===== config.mk =====
export PLATFORM = ihp-sg13g2
export DESIGN_NAME = call_stack
export DESIGN_NICKNAME = d
export VERILOG_FILES = /design/src/rtl/call_stack.sv
export SDC_FILE = /design/constraint.sdc
export NUM_CORES = 1
export LEC_CHECK = 0
export BUFFER_PORTS_ARGS = -buffer_cell sg13g2_buf_2
export CORE_MARGIN = 24
export CORE_UTILIZATION = 54
export CTS_CLUSTER_SIZE = 8
export DETAILED_ROUTE_END_ITERATION = 7
export GPL_TIMING_DRIVEN = 1
export MAX_ROUTING_LAYER = Metal4
export PLACE_DENSITY = 0.76
export RECOVER_POWER = 100
export SYNTH_ARGS = -nofsm -noshare
export SYNTH_HDL_FRONTEND = slang
export SYNTH_SLANG_ARGS = --single-unit

===== constraint.sdc =====
create_clock -name clock -period 2.9 [get_ports clock]
set_input_delay 0.58 -clock clock [delete_from_list [all_inputs] [get_ports clock]]
set_output_delay 0.58 -clock clock [all_outputs]
set_load 0.02 [all_outputs]

===== src/rtl/call_stack.sv =====
// Return-address stack for the memory stage: push on CALL, pop on RET,
// registered pop result, occupancy tracking and sticky overflow/underflow flags.
module call_stack #(
  parameter int DEPTH      = 16,
  parameter int ADDR_WIDTH = 14,
  parameter int CNT_WIDTH  = $clog2(DEPTH + 1)
) (
  input  logic                  clock,
  input  logic                  nreset,
  input  logic                  enable,
  input  logic                  wen,
  input  logic [ADDR_WIDTH-1:0] push_addr,
  input  logic                  clear_errors,
  output logic [ADDR_WIDTH-1:0] pop_addr,
  output logic                  pop_valid,
  output logic [ADDR_WIDTH-1:0] top_addr,
  output logic [CNT_WIDTH-1:0]  count,
  output logic                  empty,
  output logic                  full,
  output logic                  overflow,
  output logic                  underflow
);

  localparam int IDX_WIDTH = $clog2(DEPTH);

  logic [ADDR_WIDTH-1:0] mem_reg [DEPTH];
  logic [CNT_WIDTH-1:0]  sp_reg, sp_next;
  logic [ADDR_WIDTH-1:0] pop_addr_reg;
  logic                  pop_valid_reg;
  logic                  overflow_reg, overflow_next;
  logic                  underflow_reg, underflow_next;

  logic                  push_ok, pop_ok, push_ovf, pop_unf;
  logic [CNT_WIDTH-1:0]  sp_minus_one;
  logic [IDX_WIDTH-1:0]  wr_idx, top_idx;

  assign empty = (sp_reg == '0);
  assign full  = (sp_reg == CNT_WIDTH'(DEPTH));

  // Gating by full/empty is what keeps sp from ever wrapping.
  assign push_ok  = enable &  wen & ~full;
  assign push_ovf = enable &  wen &  full;
  assign pop_ok   = enable & ~wen & ~empty;
  assign pop_unf  = enable & ~wen &  empty;

  assign sp_minus_one = sp_reg - CNT_WIDTH'(1);
  assign wr_idx       = sp_reg[IDX_WIDTH-1:0];
  assign top_idx      = sp_minus_one[IDX_WIDTH-1:0];

  always_comb begin
    sp_next = sp_reg;
    if (push_ok)
      sp_next = sp_reg + CNT_WIDTH'(1);
    else if (pop_ok)
      sp_next = sp_minus_one;
  end

  // A fresh error event in the same cycle beats clear_errors.
  always_comb begin
    overflow_next  = clear_errors ? 1'b0 : overflow_reg;
    underflow_next = clear_errors ? 1'b0 : underflow_reg;
    if (push_ovf)
      overflow_next = 1'b1;
    if (pop_unf)
      underflow_next = 1'b1;
  end

  always_ff @(posedge clock) begin
    if (!nreset) begin
      sp_reg        <= '0;
      pop_addr_reg  <= '0;
      pop_valid_reg <= 1'b0;
      overflow_reg  <= 1'b0;
      underflow_reg <= 1'b0;
    end else begin
      sp_reg         <= sp_next;
      pop_valid_reg  <= pop_ok;
      overflow_reg   <= overflow_next;
      underflow_reg  <= underflow_next;
      if (pop_ok)
        pop_addr_reg <= mem_reg[top_idx];
    end
  end

  // Storage has no reset; entries are only meaningful below sp.
  always_ff @(posedge clock) begin
    if (nreset && push_ok)
      mem_reg[wr_idx] <= push_addr;
  end

  assign top_addr  = empty ? '0 : mem_reg[top_idx];
  assign count     = sp_reg;
  assign pop_addr  = pop_addr_reg;
  assign pop_valid = pop_valid_reg;
  assign overflow  = overflow_reg;
  assign underflow = underflow_reg;

endmodule


Yosys cells after proc, flatten, opt, wreduce, memory -nomap -nowiden. Memories as Yosys holds them, arrays and structs flattened. Index checks and enable logic that the tools add are counted.

Register bits after elaboration: 22. RAM bits: 224. Bits of input ports: 19. Word-level logic and storage cells: 31. Memories: 1.

Memory list: mem_reg (words 16, width 14, rd ports 1, clocked after Yosys merged registers in 0, write ports 1, RTL line 26) `logic [ADDR_WIDTH-1:0] mem_reg [DEPTH];`.

Add/sub/neg operators: 2. Eq/ne operators: 1. Muxes and demuxes: 8. Bitwise logic cells: 9. Reduce and logical (&&, ||, !) cells: 5.

Operators by type and width (count): two-way mux 14 bit (1); two-way mux 5 bit (2); bitwise AND 1 bit (6); nonzero test 2 bit (3); adder 5 x 1 -> 5 bit (second input constant) (1); equality test 5 bit (second input constant) (1); zero test 5 bit (1); two-way mux 1 bit (5); subtractor 5 x 1 -> 5 bit (second input constant) (1); inverter 1 bit (3); logical AND 1 bit (1).

Logic depth before layout (Yosys ltp). Gate-level depths: netlist of the first run.

Depth in word-level cells: 6. Mapped depth: 9. Depth with buffers taken out: 5.

Worst setup path after synthesis of the first run. Ideal clock, no wire load.

Path type: reg-to-output. Start point: register sp_reg[1], in the netlist count[1]. End point: output top_addr[0]. Arrival: 1.145 ns. Data required time: 2.320 ns. Slack: 1.175 ns. Cell stages (with the launch flop): 7. Path buffers: 3. Path through: dfrbpq_1 buf_8 buf_8 buf_2 mux4_1 a22oi_1 a21oi_1.

Longest elaborated chain between the ends: 3. Elaborated cells on any way between the ends: 4.

Ends and longest elaborated chain: start: declaration (RTL line 27) `logic [CNT_WIDTH-1:0] sp_reg, sp_next;`; start signal: assignment (RTL line 76) `sp_reg <= sp_next;`; subtractor 5 x 1 -> 5 bit (RTL line 46) `assign sp_minus_one = sp_reg - CNT_WIDTH'(1);`; memory read (16 x 14 bit); two-way mux 14 bit (*) (RTL line 91) `assign top_addr = empty ? '0 : mem_reg[top_idx];`; end: declaration (RTL line 16) `output logic [ADDR_WIDTH-1:0] top_addr,`.

Every way passes the cells marked *; elsewhere a longest branch is shown, timed or not.

Worst setup path in the final report of the first run.
Start point: register sp_reg[1], in the netlist count[1]. End point: output top_addr[6].

The elaborated chain is that of the path after synthesis.

==> results of run 1 <==
-- stage by stage --
stage                     util [%]  hold WS (ps)
final                         64.3           313
after global routing          64.3           320
after CTS                     64.7           317
after detailed placement      60.3           310
after global placement        60.3           308
after floorplan                  -           299
-- power by group --
part / switching (µW) / internal, µW
Clock: 964 / 1830
Sequential: 223 / 5410
Combinational: 553 / 761
Total: 1740 / 8000
-- how the worst max path moves through the flow --
stage	start	endpoint	slack (ps)
floorplan	count[1]	top_addr[0]	1170
finish	count[1]	top_addr[6]	200
CTS	count[1]	top_addr[6]	210
detailed placement	count[1]	top_addr[6]	540
global placement	count[1]	top_addr[6]	570
global route	count[1]	top_addr[8]	50
-- worst max-delay path: cells and delay by family, from the launching register on --
family / cells / cell delay [ps]
flip-flops: 1 / 210
multiplexers: 1 / 310
AO/OA/AOI/OAI: 2 / 260
buffers and inverters: 4 / 1060
-- per-layer routing --
metal   GRT usage [%]  vias up  share of wire (%)  wire [µm]
Metal4              0        0                2.0        750
Metal2           20.3     3243                 53      20200
Metal5              -        -                  0          0
Metal3           13.7      125                 45      17400
Metal1              -     3581                  -          -
-- cell families after synthesis --
family,Yosys count
multiplexers,283
flip-flops,246
buffers and inverters,95
AND/OR/NAND/NOR,85
AO/OA/AOI/OAI,70
XOR/XNOR,3
other,1
-- layout make-up --
class | count | area share, %
tie cells | 246 | 7.30
multi-input cells | 441 | 31.7
repair buffers | 152 | 4.68
clock inverters | 1 | 0.0297
inverters | 7 | 0.171
flip-flops and latches | 246 | 49.3
clock buffers | 41 | 6.81
-- layout by cell type (no fill, tap or decap), types with 4 or more instances in the layout --
cell type | netlist | final
sg13g2_and2_1 | 5 | 6
sg13g2_a21oi_1 | 16 | 17
sg13g2_nor2_1 | 4 | 19
sg13g2_mux4_1 | 56 | 56
sg13g2_tiehi | 1 | 246
sg13g2_mux2_1 | 222 | 222
sg13g2_mux2_2 | 5 | 5
sg13g2_buf_16 | 0 | 32
sg13g2_o21ai_1 | 22 | 22
sg13g2_nand2_1 | 4 | 4
sg13g2_dfrbpq_1 | 246 | 246
sg13g2_nand3_1 | 22 | 22
sg13g2_buf_8 | 23 | 9
sg13g2_a22oi_1 | 31 | 31
sg13g2_inv_1 | 5 | 5
sg13g2_buf_1 | 27 | 133
sg13g2_buf_2 | 21 | 18
sg13g2_nor2b_1 | 19 | 19
==> results.rst, run 1 <==
.. list-table::
   :header-rows: 1

   * - Metric
     - Value
   * - Hold depth
     - 1
   * - Final non-filler cell total
     - 1,134
   * - Total power density per cell area
     - 398 nW/µm²
   * - Capture endpoint of the worst hold path
     - mem_reg[9][12]
   * - Clock latency at the later pin of the worst-skew pair
     - 290 ps
   * - Slew at the pin closest to its max-slew limit
     - 801 ps
   * - Overall power of the completed layout
     - 9740 µW
   * - Combinational family with the most area after synthesis
     - multiplexers
   * - Cells along the critical path
     - buf_1 > buf_1 > buf_1 > mux4_1 > a22oi_1 > a21oi_1 > buf_1
   * - Xor and xnor fraction of the mapped netlist area
     - 0.206%
   * - Initial antenna violation count
     - 0
   * - Largest driver fanout on the critical path
     - 8
   * - Count of synthesis-stage warnings from yosys
     - 1
   * - Sequential-to-total area share from yosys stat
     - 57.1%
   * - Non-Filler Cell Area, Final
     - 24,400 µm²
   * - Number of distinct library cells after synthesis
     - 34
   * - Final clock skew
     - 5.21 ps
   * - Slew Viols, Final
     - 0
   * - Library cell with the largest summed area after synthesis
     - sg13g2_dfrbpq_1
   * - Filler Cells Inserted
     - 1,747
   * - Remaining antenna violation count after routing
     - 0
   * - Number of max-fanout violations in the final report
     - 0
   * - CP Data Arrival Time
     - 2120 ps
   * - Multi-input logic area
     - 7760 µm²
   * - TritonCTS clock tree
     - done
   * - Final critical-path setup slack
     - 201 ps
   * - Clock period minus final worst setup slack
     - 2700 ps
   * - DP Area
     - 22,900 µm²
   * - Slowest-stage cell, CP
     - sg13g2_buf_1
   * - Chip height
     - 246 µm
   * - Total global-route track usage
     - 11.5%
   * - Wirelength, routed
     - 38,300 µm
   * - Net count of the finished layout
     - 1,153
   * - I/O pin count
     - 57
   * - Reported leakage power
     - 1.00 µW
   * - Unrepaired setup endpoints after global routing
     - false
   * - Number of buffers created by CTS
     - 40
   * - Top FF cell, synth
     - sg13g2_dfrbpq_1
   * - Die Outline Area
     - 60,400 µm²
   * - Detailed-router iteration count before antenna repair
     - 4
   * - Post-synthesis share of cell area spent on and, or, nand and nor gates
     - 3.95%
   * - Outcome
     - complete, no violations
   * - Buffer depth of the longest clock path
     - 3
   * - Sum of negative setup slack
     - 0 ps
   * - Final number of hold-violating endpoints
     - 0
   * - Via count of the routed design
     - 6,949
   * - Synthesized-area fraction occupied by ao, oa, aoi and oai cells
     - 3.29%
   * - Top cell by count, worst path
     - sg13g2_buf_1
   * - IO Port Bufs
     - 56
   * - Initial cell density of the core
     - 55.5%
   * - # resized after CTS
     - 0
   * - Max cap viols
     - 0
   * - Post-synthesis instance total
     - 783
   * - Source of the worst hold timing path
     - mem_reg[9][12]
   * - Largest net degree at the start of global routing
     - 9
   * - Drt first-iter violations
     - 427
   * - Post-Syn Area
     - 21,100 µm²
   * - Post-CTS Hold Buffers
     - 0
   * - H-tree depth
     - 3
   * - Nature of the critical path startpoint
     - register
   * - Post-CTS Setup Repair Bufs
     - 0
   * - Buffer cell driving the clock tree root
     - sg13g2_buf_8
   * - Endpoint class of the critical path
     - output port
   * - Flip-flop and latch count after synthesis
     - 246
   * - Detail-routed via count per cell
     - 6.13
   * - Worst EP required
     - 2320 ps
   * - Startpoint of the worst register-to-register path
     - count[1]
   * - Setup violators final
     - 0
   * - Post-Place Setup Slack
     - 541 ps
   * - Delay of the slowest cell on the worst path
     - 370 ps
   * - Number of well taps
     - 0
   * - Rel. slew slack
     - 68.0%
   * - Final period util
     - 93.1%
   * - Capture point of the worst reg-to-reg path
     - mem_reg[10][12]
   * - Class of the tightest hold or removal check
     - reg2reg
   * - Mean Syn Cell Area
     - 27.0 µm²
   * - Max Fclk
     - 0.371 GHz
   * - Clock Sinks
     - 246
   * - Cell types with the largest area share after synthesis
     - sg13g2_dfrbpq_1, sg13g2_mux2_1, sg13g2_mux4_1
   * - Share of cell area taken by muxes after synthesis
     - 29.7%
   * - Remaining DRCs
     - 0
   * - Final HPWL DP
     - 28,500 µm
   * - Placed Cells incl. Taps
     - 1,092
   * - Number of cell rows
     - 51
   * - Worst reg-to-reg path cell count
     - 6
   * - Diode count
     - 0
   * - Core Footprint
     - 38,000 µm²
   * - Horiz. Die Dim
     - 246 µm
   * - Fraction of layout cells with a size suffix above 1
     - 6.08%
   * - CP Class
     - reg2out
   * - Seq. cell area
     - 12,100 µm²
   * - Detailed-route wire length per cell
     - 33.8 µm
   * - Via count of the first global-routing pass
     - 7,535
   * - Gpl congestion
     - 0.648
   * - GRT Residual Overflow
     - 0
   * - Number of flip-flops in the largest register
     - 224
   * - Top cells by count, synth
     - sg13g2_dfrbpq_1, sg13g2_mux2_1, sg13g2_mux4_1, sg13g2_a22oi_1, sg13g2_buf_1
   * - Worst-path clk slew
     - 20 ps
   * - Share of the synthesized area in the top cell type
     - 57.1%
   * - Minimum setup slack among reg-to-reg paths
     - 650 ps
   * - Signed area change from the synthesized netlist to the final layout
     - 15.8%
   * - Global-route wire length before repair
     - 57,700 µm
   * - Maximum vdd drop
     - 6.66 mV
   * - Count leader, synth
     - sg13g2_dfrbpq_1
Power figures use the tool's default switching activity.
==> inputs of run 2 (changes only) <==
CTS_BUF_LIST = sg13g2_buf_4 sg13g2_buf_8 sg13g2_buf_16   (was unset)
clock period = 2.8 ns   (was 2.9 ns; I/O delays follow)
==> run 2 against run 1 <==
  * Clock skew grew 4.1 ps
  * Core utilization shrank 0.19 points
  * Worst hold slack gained 0.85 ps
  * Sequential power grew 3%
  * Sequential share of layout area grew 0.14 points
  * Critical path type unchanged
==> results.rst, run 2 (same netlist as run 1, synthesis figures left out) <==
.. list-table::
   :header-rows: 1

   * - Metric
     - Value
   * - Drt first-iter violations
     - 349 (-18%)
   * - Post-CTS Setup Repair Bufs
     - 0 (unchanged)
   * - Gpl congestion
     - 0.661 (+2.0%)
   * - Chip height
     - 246 µm (unchanged)
   * - Top library cells by usage in the layout, fill and taps aside
     - sg13g2_dfrbpq_1, sg13g2_tiehi, sg13g2_mux2_1
   * - Via count of the routed design
     - 6,917 (-0.46%)
   * - Number of well taps
     - 0 (unchanged)
   * - Clock latency at the later pin of the worst-skew pair
     - 290 ps (about the same)
   * - Filler Cells Inserted
     - 1,713 (-1.9%)
   * - Total global-route track usage
     - 11.5% (-0.024 points)
   * - Remaining antenna violation count after routing
     - 0 (unchanged)
   * - Global-route wire length before repair
     - 57,800 µm (+0.19%)
   * - I/O pin count
     - 57 (unchanged)
   * - Buffer depth of the longest clock path
     - 3 (unchanged)
   * - Number of flip-flops in the largest register
     - 224 (unchanged)
   * - GRT Residual Overflow
     - 0 (unchanged)
   * - CP Class
     - reg2out
   * - Clock Sinks
     - 246 (unchanged)
   * - H-tree depth
     - 3 (unchanged)
   * - Detailed-route wire length per cell
     - 34.0 µm (+0.78%)
   * - Final HPWL DP
     - 28,500 µm (about the same)
   * - IO Port Bufs
     - 56 (unchanged)
   * - Diode count
     - 0 (unchanged)
   * - Slew at the pin closest to its max-slew limit
     - 795 ps (-6.19 ps)
   * - Final non-filler cell total
     - 1,125 (-0.79%)
   * - Post-Place Setup Slack
     - 473 ps (-67.4 ps)
   * - Sequential group share of total power
     - 57.9% (about the same)
   * - Signed area change from the synthesized netlist to the final layout
     - 15.5%
   * - Nature of the critical path startpoint
     - register
   * - Initial antenna violation count
     - 0 (unchanged)
   * - DP Area
     - 22,900 µm² (about the same)
   * - Detailed-router iteration count before antenna repair
     - 4 (unchanged)
   * - Largest net degree at the start of global routing
     - 9 (unchanged)
   * - Switching power of the nets
     - 1790 µW (+2.6%)
   * - Setup violators final
     - 0 (unchanged)
   * - Number of cell rows
     - 51 (unchanged)
   * - Net count of the finished layout
     - 1,144 (-0.78%)
   * - Crit path from
     - count[1]
   * - Rel. slew slack
     - 68.3% (+0.25 points)
   * - Remaining DRCs
     - 0 (unchanged)
   * - Final clock skew
     - 9.27 ps (+4.06 ps)
   * - Outcome
     - complete, no violations
   * - Worst EP required
     - 2240 ps (-80 ps)
   * - Internal power
     - 8270 µW (+3.5%)
   * - Minimum setup slack among reg-to-reg paths
     - 460 ps (-190 ps)
   * - Slew Viols, Final
     - 0 (unchanged)
   * - CP Data Arrival Time
     - 2080 ps (-40 ps)
   * - Combinational power share
     - 13.4% (about the same)
   * - Core Footprint
     - 38,000 µm² (unchanged)
   * - TritonCTS clock tree
     - done
   * - Capture point of the worst reg-to-reg path
     - mem_reg[5][11]
   * - Detail-routed via count per cell
     - 6.15 (+0.34%)
   * - # resized after CTS
     - 0 (unchanged)
   * - Fraction of layout cells with a size suffix above 1
     - 6.13% (+0.049 points)
   * - Wirelength, routed
     - 38,300 µm (about the same)
   * - Via count of the first global-routing pass
     - 7,531 (-0.053%)
   * - Class of the tightest hold or removal check
     - reg2reg
   * - Reported leakage power
     - 1.01 µW (+0.59%)
   * - Die Outline Area
     - 60,400 µm² (unchanged)
   * - Placed Cells incl. Taps
     - 1,083 (-0.82%)
   * - Max Fclk
     - 0.378 GHz
   * - Maximum vdd drop
     - 11.0 mV (+66%)
   * - Sum of negative setup slack
     - 0 ps (unchanged)
   * - Startpoint of the worst register-to-register path
     - count[1]
   * - Max cap viols
     - 0 (unchanged)
   * - Final number of hold-violating endpoints
     - 0 (unchanged)
   * - Critical path capture point
     - top_addr[10]
   * - Switching power share of the total
     - 17.7% (-0.12 points)
   * - Clock period minus final worst setup slack
     - 2640 ps
   * - Initial cell density of the core
     - 55.5% (unchanged)
   * - Number of buffers created by CTS
     - 40 (unchanged)
   * - Endpoint class of the critical path
     - output port
   * - Buffer cell driving the clock tree root
     - sg13g2_buf_8
   * - Part of the total power dissipated in the clock network
     - 28.7% (about the same)
   * - Unrepaired setup endpoints after global routing
     - false
   * - Horiz. Die Dim
     - 246 µm (unchanged)
   * - Number of max-fanout violations in the final report
     - 0 (unchanged)
   * - Non-Filler Cell Area, Final
     - 24,400 µm² (-0.29%)
   * - Worst-path clk slew
     - 30 ps (about the same)
   * - Final critical-path setup slack
     - 158 ps (-43.4 ps)
   * - Largest driver fanout on the critical path
     - 8 (unchanged)
   * - Final period util
     - 94.4%
   * - Post-CTS Hold Buffers
     - 0 (unchanged)
   * - Worst reg-to-reg path cell count
     - 7 (+1)
   * - Total power density per cell area
     - 413 nW/µm² (+3.6%)
## run 2: changes by cell type in the layout (fill, tap and decap cells not counted), sizes merged
| cell | previous run | this run |
|---|---|---|
| buf | 193 | 184 |
## run 2: worst max-delay path, stage by stage, from the launching register on
cell	delay, ps
sg13g2_dfrbpq_1	240
sg13g2_buf_1	210
sg13g2_buf_1	310
sg13g2_buf_1	360
sg13g2_mux4_1	310
sg13g2_a22oi_1	110
sg13g2_a21oi_1	110
sg13g2_buf_1	140
## run 2: power by group through the flow
stage          Combinational, µW  Sequential (µW)  Clock [µW]
5_1_grt                     1440             5860        3030
3_3_place_gp                1340             5850           0
4_1_cts                     1370             5820        2910
6_report                    1350             5820        2890
3_5_place_dp                1350             5860           0
2_1_floorplan               1130             5780           0
## run 2: layout make-up
cell class / instances / area [µm²] / share of cell area (%)
sequential: 246 / 12100 / 49.4
tie: 246 / 1790 / 7.32
timing repair buffer: 143 / 1070 / 4.40
multi-input combinational: 441 / 7760 / 31.8
clock inverter: 1 / 7.26 / 0.0298
clock buffer: 41 / 1660 / 6.82
inverter: 7 / 41.7 / 0.171
## run 2: worst min-delay path by stage
stage	startpoint	end	slack, ps	cells past startpoint
after floorplan	mem_reg[0][12]	mem_reg[0][12]	300	1
after global placement	mem_reg[5][11]	mem_reg[5][11]	310	1
after detailed placement	mem_reg[3][2]	mem_reg[3][2]	310	1
after CTS	mem_reg[1][13]	mem_reg[1][13]	320	1
after global routing	mem_reg[15][3]	mem_reg[15][3]	330	1
final	mem_reg[4][6]	mem_reg[4][6]	310	1
## run 2: per-layer routing
layer / track usage, % / vias up / wire (µm)
Metal1: - / 3557 / -
Metal2: 20.7 / 3229 / 20700
Metal3: 13.2 / 131 / 16600
Metal4: 0.106 / 0 / 982
Metal5: - / - / 0
## run 2: metrics by stage
stage	hold slack [ps]	utilization, %	total power [µW]
global route	325	64.1	10300
CTS	318	64.7	10100
finish	314	64.1	10100
global placement	308	60.3	7180
floorplan	299	-	6910
detailed placement	309	60.3	7220
